**config.mk**
```make
export PLATFORM = asap7
export DESIGN_NAME = sips4_prog_loader
export DESIGN_NICKNAME = d
export VERILOG_FILES = /design/src/rtl/sips4_prog_loader.sv
export SDC_FILE = /design/constraint.sdc
export NUM_CORES = 1
export LEC_CHECK = 0
export BUFFER_PORTS_ARGS = -buffer_cell BUFx2_ASAP7_75t_R
export CAP_MARGIN = 20
export CORE_AREA = 1 1 9.7 9.9
export CORNER = TC
export CTS_BUF_LIST = BUFx4_ASAP7_75t_R
export CTS_CLUSTER_DIAMETER = 25
export CTS_CLUSTER_SIZE = 12
export DETAILED_ROUTE_END_ITERATION = 8
export DIE_AREA = 0 0 10.7 10.9
export PLACE_DENSITY = 0.82
export SETUP_SLACK_MARGIN = 2.0
export SLEW_MARGIN = 40
export SYNTH_ARGS = -nofsm -noshare
export SYNTH_HDL_FRONTEND = slang
export SYNTH_SLANG_ARGS = --single-unit
```
**constraint.sdc**
```tcl
# times in ps, capacitances in fF
create_clock -name clk -period 298 [get_ports clk]
set_input_delay 29.8 -clock clk [delete_from_list [all_inputs] [get_ports clk]]
set_output_delay 29.8 -clock clk [all_outputs]
set_load 2 [all_outputs]
```
**src/rtl/sips4_prog_loader.sv**
```systemverilog
// SIPS4 program loader: receives a framed byte stream, assembles 16-bit words,
// writes them to instruction memory and holds the core until the checksum passes.
//
// Ports:
//   clk, rst_n            clock, async active-low reset
//   start                 one-cycle pulse that begins or restarts a load
//   rx_data/valid/ready   8-bit byte stream with valid/ready handshake
//   imem_waddr/wdata/wen  instruction memory write port
//   cpu_hold              core stall
//   load_done/load_err    result of the last load
module sips4_prog_loader #(
   parameter int unsigned ADDR_W    = 4,
   parameter int unsigned DATA_W    = 16,
   parameter logic [7:0]  SYNC_BYTE = 8'hA5
) (
   input  logic              clk,
   input  logic              rst_n,
   input  logic              start,
   input  logic [7:0]        rx_data,
   input  logic              rx_valid,
   output logic              rx_ready,
   output logic [ADDR_W-1:0] imem_waddr,
   output logic [DATA_W-1:0] imem_wdata,
   output logic              imem_wen,
   output logic              cpu_hold,
   output logic              load_done,
   output logic              load_err
);

   localparam int unsigned CNT_W = ADDR_W + 1;
   localparam logic [7:0]  MAX_N = 8'(1 << ADDR_W);

   typedef enum logic [3:0] {
      S_IDLE, S_HDR, S_CNT, S_HI, S_LO, S_WR, S_CHK, S_DONE, S_ERR
   } state_t;

   state_t              state_q, state_d;
   logic [ADDR_W-1:0]   addr_q, addr_d;
   logic [DATA_W-1:0]   wdata_q, wdata_d;
   logic [7:0]          hi_q, hi_d;
   logic [7:0]          chk_q, chk_d;
   logic [CNT_W-1:0]    n_q, n_d;
   logic [CNT_W-1:0]    cnt_q, cnt_d;
   logic                hold_q, hold_d;
   logic                done_q, done_d;
   logic                err_q, err_d;
   logic                acc;

   // start wins over a byte offered in the same cycle, so refuse it
   assign rx_ready = !start &&
                     (state_q inside {S_HDR, S_CNT, S_HI, S_LO, S_CHK});
   assign acc      = rx_valid && rx_ready;

   assign imem_waddr = addr_q;
   assign imem_wdata = wdata_q;
   assign imem_wen   = (state_q == S_WR);
   assign cpu_hold   = hold_q;
   assign load_done  = done_q;
   assign load_err   = err_q;

   always_comb begin
      state_d = state_q;
      addr_d  = addr_q;
      wdata_d = wdata_q;
      hi_d    = hi_q;
      chk_d   = chk_q;
      n_d     = n_q;
      cnt_d   = cnt_q;
      hold_d  = hold_q;
      done_d  = done_q;
      err_d   = err_q;
      if (start) begin
         state_d = S_HDR;
         hold_d  = 1'b1;
         done_d  = 1'b0;
         err_d   = 1'b0;
         addr_d  = '0;
         chk_d   = '0;
         cnt_d   = '0;
      end else begin
         unique case (state_q)
            S_HDR: if (acc && rx_data == SYNC_BYTE) state_d = S_CNT;
            S_CNT: if (acc) begin
               if (rx_data != 8'd0 && rx_data <= MAX_N) begin
                  n_d     = rx_data[CNT_W-1:0];
                  state_d = S_HI;
               end else begin
                  err_d   = 1'b1;
                  state_d = S_ERR;
               end
            end
            S_HI: if (acc) begin
               hi_d    = rx_data;
               chk_d   = chk_q ^ rx_data;
               state_d = S_LO;
            end
            S_LO: if (acc) begin
               chk_d   = chk_q ^ rx_data;
               wdata_d = DATA_W'({hi_q, rx_data});
               state_d = S_WR;
            end
            S_WR: begin
               addr_d  = addr_q + 1'b1;
               cnt_d   = cnt_q + 1'b1;
               state_d = (cnt_d == n_q) ? S_CHK : S_HI;
            end
            S_CHK: if (acc) begin
               if (rx_data == chk_q) begin
                  hold_d  = 1'b0;
                  done_d  = 1'b1;
                  state_d = S_DONE;
               end else begin
                  err_d   = 1'b1;
                  state_d = S_ERR;
               end
            end
            default: ;
         endcase
      end
   end

   always_ff @(posedge clk or negedge rst_n) begin
      if (!rst_n) begin
         state_q <= S_IDLE;
         addr_q  <= '0;
         wdata_q <= '0;
         hi_q    <= '0;
         chk_q   <= '0;
         n_q     <= '0;
         cnt_q   <= '0;
         hold_q  <= 1'b0;
         done_q  <= 1'b0;
         err_q   <= 1'b0;
      end else begin
         state_q <= state_d;
         addr_q  <= addr_d;
         wdata_q <= wdata_d;
         hi_q    <= hi_d;
         chk_q   <= chk_d;
         n_q     <= n_d;
         cnt_q   <= cnt_d;
         hold_q  <= hold_d;
         done_q  <= done_d;
         err_q   <= err_d;
      end
   end

endmodule

```
Word level (Yosys, flattened, before mapping)

Index checks and enable logic that the tools add are counted.

Multiplexer cells: 31
Magnitude comparators: 1
Bitwise operators: 2
Add/sub/neg operators: 2
Eq/ne operators: 16
Reduce and logical (&&, ||, !) cells: 22

Operator list:

| cell                                                | count |
|---|---|
| two-way mux 4 bit                                   | 10 |
| two-way mux 8 bit                                   | 3 |
| case mux 4 bit (6 select lines)                     | 1 |
| inequality test 3 bit, second input constant        | 6 |
| two-way mux 1 bit                                   | 13 |
| equality test 4 x 3 -> 1 bit, second input constant | 3 |
| two-way mux 5 bit                                   | 2 |
| nonzero test 2 bit                                  | 5 |
| AND reduction 3 bit                                 | 3 |
| equality test 4 x 2 -> 1 bit, second input constant | 2 |
| equality test 8 bit                                 | 1 |
| equality test 8 bit, second input constant          | 1 |
| <= comparator 8 x 5 -> 1 bit, second input constant | 1 |
| nonzero test 8 bit                                  | 1 |
| XOR 8 bit                                           | 1 |
| nonzero test 7 bit                                  | 1 |
| AND reduction 6 bit                                 | 1 |
| adder 5 x 1 -> 5 bit, second input constant         | 1 |
| equality test 5 bit                                 | 1 |
| AND reduction 5 bit                                 | 1 |
| nonzero test 5 bit                                  | 1 |
| adder 4 x 1 -> 4 bit, second input constant         | 1 |
| equality test 4 x 1 -> 1 bit, second input constant | 1 |
| logical AND 1 bit                                   | 4 |
| other kinds (9)                                     | 9 |

Logic and storage cells: 84
Output and inout port bits: 25
Register bits after elaboration: 53

Logic depth before layout (Yosys ltp)

Depth in word-level cells: 8
Depth in mapped cells: 8
Gate-level depth less buffers: 6

Worst setup path after synthesis

OpenSTA, ideal clock, no wires.

Path type: register to register
From: register state_q[2]
To: register wdata_q[4] (netlist: imem_wdata[4])
Path buffers: 2
Path slack: 21.2 ps
Arrival time: 257.9 ps
Period minus slack after synthesis: 276.8 ps
Stages on the path, launching flop included: 8
Cells stage by stage: DFFASRHQNx1 BUFx6f NAND3x1 AND4x2 AND4x2 BUFx6f AND2x2 AO21x2

Longest elaborated chain between the ends: 5
Elaborated cells between the ends (all ways): 9
Those cells by class: 5 x eq/ne; 4 x reduce/logical

RTL lines:

| item                                                 | line | source |
|---|---|---|
| from (decl)                                          | 37   | `state_t state_q, state_d;` |
| from (signal assigned)                               | 135  | `state_q <= state_d;` |
| equality test 4 x 1 -> 1 bit (tied with other cells) | 51   | `(state_q inside {S_HDR, S_CNT, S_HI, S_LO, S_CHK});` |
| nonzero test 5 bit                                   | 51   |  |
| logical AND 1 bit                                    | 50   | `assign rx_ready = !start &&` |
| logical AND 1 bit                                    | 52   | `assign acc = rx_valid && rx_ready;` |
| AND reduction 3 bit (no line) *                      | n/a  |  |
| to (signal assigned)                                 | 137  | `wdata_q <= wdata_d;` |
| to (decl)                                            | 39   | `logic [DATA_W-1:0] wdata_q, wdata_d;` |

Every way passes the cells marked *; elsewhere a longest branch is shown, timed or not.
A chain may end at the register's enable or synchronous reset.

Worst setup path in the final report

From: register state_q[2]
To: register wdata_q[5] (netlist: imem_wdata[5])

Same word-level chain as after synthesis.

==> summary.txt <==
GRT
  • GRT Total Usage: 0.0867
  • Largest net degree at the start of global routing: 54
  • Vias in the first global route: 2895
  • First-pass GRT wire length: 1310 um
  • GRT overflow: 0

STA
  • Setup TNS: 0 ps
  • Slew headroom: 0.496
  • Final worst slack: 11.9 ps
  • Max Slew Vio Count: 0
  • Finish-stage setup viols: 0
  • RSZ-0062 raised after global routing: no
  • Clock skew: 4.70 ps
  • Tcrit/Tclk final: 0.960
  • Max frequency: 3500 MHz
  • Worst hold slack: 1.17 ps
  • Fin crit period: 286 ps
  • Hold Vio Cnt, Final: 0
  • Worst-margin pin slew: 161 ps

Critical path
  • Critical path's largest stage delay: 61 ps
  • Reg2reg path depth: 7
  • Crit path required time: 341 ps
  • Element type at the critical path end: flop
  • CP startpoint kind: flop
  • CP max FO: 12
  • Classification of the worst setup path: reg2reg
  • CP max stage cell: DFFASRHQNx1
  • Cell chain of the critical path: BUFx4f -> OA21x2 -> AND4x2 -> AND4x2 -> BUFx4f -> AND2x2 -> AO21x2
  • Top delay family on crit path: simple AND/OR/NAND/NOR gates
  • WP depth: 7
  • Sum of buffers and inverters on the critical path: 2
  • WP data arrival: 329 ps

Power and ir drop
  • Leakage: 39.1 nW
  • Total power: 0.731 mW
  • Cell Pwr Density: 14100 nW/um2
  • Max IR drop VDD: 3.60 mV

Placement
  • Hpwl dp: 551 um
  • Final Wtd Congestion: 0.544
  • Port Buffer Count: 36
  • Placed cell area: 49.9 um2
  • Post-Place Setup Slack: 3.09 ps
  • Dpl cells: 446

Floorplanning
  • Die area: 117 um2
  • Core footprint: 74.6 um2
  • Starting Density: 0.588
  • Rows: 32
  • Chip height: 10.9 um
  • Die Span X: 10.7 um
  • Io pins: 37

Layout
  • Multi-input logic area: 20.3 um2
  • Ant diodes: 0
  • Area growth from synthesis to layout: 18.3%
  • Register area: 20.1 um2
  • Share of cells above drive strength 1: 0.379
  • Fillers: 396
  • Final non-filler cell total: 465
  • Post-route cell area: 51.9 um2
  • Post-layout util: 0.695
  • Layout Nets: 412

Synth
  • Synth cell types: 36
  • Simple-Gate Fraction of Synth Area: 0.232
  • Synth Warn #: 1
  • Mean Syn Cell Area: 0.148 um2
  • Yosys reg bits: 53
  • Post-synth ARST share: 1.00
  • Synthesized netlist cell count: 297
  • XOR/XNOR Fraction of Synth Area: 0.0662
  • Compound-gate portion of the synthesized area: 0.163
  • Main flop type after synthesis: DFFASRHQNx1
  • Adder-cell share of the synthesized area: 0
  • Main combinational cell family by area after synthesis: simple AND/OR/NAND/NOR gates
  • Synth Cell Area: 43.9 um2
  • Register area share after synthesis: 0.458

Clock tree
  • CTS tree: done
  • H-tree Lvls: 2
  • Clock buffer count from CTS: 5
  • Worst-path clk slew: 31 ps
  • Clock insertion delay at the later pin of the skew report: 60 ps
  • Clock Sinks: 53
  • Root Driver: BUFx4
  • Clk buf depth: 2

Run status
  • Status: finished, final reports clean

Drt
  • Routed vias/inst: 6.45
  • Residual DRC count: 0
  • Wire per inst: 1.67 um
  • Routed Wire Length: 775 um
  • Antenna-violating nets left: 0
  • Via count: 2998
  • Iteration-0 DRC Markers: 110
  • First-pass detailed-route iteration total: 4

Worst hold path
  • Cells on Worst Hold Path: 2
  • Worst Hold Class: in2reg

Run
  • Max-Cap Viols: 0
worst register-to-register path: stages, from the launching register on:
cell         delay [ps]
DFFASRHQNx1          61
BUFx4f               28
OA21x2               28
AND4x2               43
AND4x2               41
BUFx4f               27
AND2x2               26
AO21x2               16
report_power, final:
part	switching, mW	leakage [nW]	total, mW	internal [mW]
sequential	0.0353	8.56	0.288	0.253
clock	0.0700	0.867	0.106	0.0355
combinational	0.170	29.7	0.337	0.168
total	0.275	39.1	0.731	0.456
path summary, 6_finish.rpt:
check / from / to / slack [ps]
worst max-delay path: state_q[2] / imem_wdata[5] / 12
worst min-delay path: rx_data[1] / hi_q[1] / 1
worst max register to register: state_q[2] / imem_wdata[5] / 12
worst min register to register: load_done / load_done / 56
max in group asynchronous: rst_n / imem_waddr[3] / 253
min in group asynchronous: rst_n / cnt_q[3] / 6
cell type report:
| cell class | instances | share of cell area |
|---|---|---|
| clock buffers | 5 | 0.00984 |
| clock inverters | 3 | 0.00871 |
| inverters | 37 | 0.0334 |
| multi-input cells | 192 | 0.390 |
| flip-flops and latches | 53 | 0.387 |
| well taps | 64 | 0.0360 |
| tie cells | 53 | 0.0447 |
| repair buffers | 58 | 0.0897 |
layout by cell type (no fill, tap or decap), types with 6 or more instances in the layout:
cell type / netlist / layout
AO21x1: 11 / 11
TIEHIx1: 1 / 53
XOR2x2: 10 / 10
OAI21x1: 8 / 8
OR4x1: 11 / 9
INVx1: 35 / 35
BUFx3: 2 / 13
DFFASRHQNx1: 53 / 53
AND3x1: 22 / 22
AO21x2: 6 / 6
OA21x2: 25 / 25
XNOR2x2: 7 / 7
NAND2x1: 25 / 25
AND2x2: 22 / 22
NOR2x1: 10 / 10
AOI21x1: 8 / 8
BUFx2: 3 / 41
flip-flops by register name, summed over array words and instances (netlist names), 4 cells and up:
name,count
chk_q,8
imem_waddr,4
state_q,4
imem_wdata,16
n_q,5
hi_q,8
cnt_q,5
what timing repair did:
| item | in CTS | in global routing |
|---|---|---|
| endpoints found under the setup margin | 14 | 12 |
| resized for setup | 1 | 3 |
| endpoints found under the hold margin | 57 | 1 |
| pin swaps | 1 | 0 |
| hold buffers | 5 | 1 |
| setup buffers | 5 | 0 |
cell families (layout without fill, tap and decap cells):
group / Yosys count / after routing
compound gates: 65 / 65
xor+xnor: 18 / 18
buf+inv: 51 / 103
flops: 53 / 53
other cells: 1 / 53
simple gates: 109 / 109
Yosys cell counts, types with 3 or more instances:
| cell | count | share of area |
|---|---|---|
| INVx1 | 35 | 0.035 |
| AOI21x1 | 8 | 0.021 |
| OA21x2 | 25 | 0.058 |
| OR2x2 | 4 | 0.0080 |
| XOR2x2 | 10 | 0.037 |
| AND2x2 | 22 | 0.044 |
| NOR2x1 | 10 | 0.020 |
| BUFx6f | 6 | 0.020 |
| XNOR2x2 | 7 | 0.026 |
| NAND2x1 | 25 | 0.050 |
| AO21x1 | 11 | 0.022 |
| AND3x1 | 22 | 0.044 |
| AO21x2 | 6 | 0.014 |
| AND4x2 | 3 | 0.0080 |
| OR4x1 | 11 | 0.026 |
| OR3x1 | 3 | 0.0060 |
| AND4x1 | 3 | 0.0070 |
| DFFASRHQNx1 | 53 | 0.46 |
| BUFx2 | 3 | 0.0050 |
| OAI21x1 | 8 | 0.021 |
per-layer routing:
metal	part of all wire	vias to the layer above	routed length [um]	track usage
M6	0	0	0	0
M5	0.037	0	29	0.0280
M2	0.35	1645	271	0.197
M3	0.51	193	393	0.176
M4	0.10	30	81	0.0241
M1	-	1130	-	-
M7	0	-	0	0
Power figures use the tool's default switching activity.
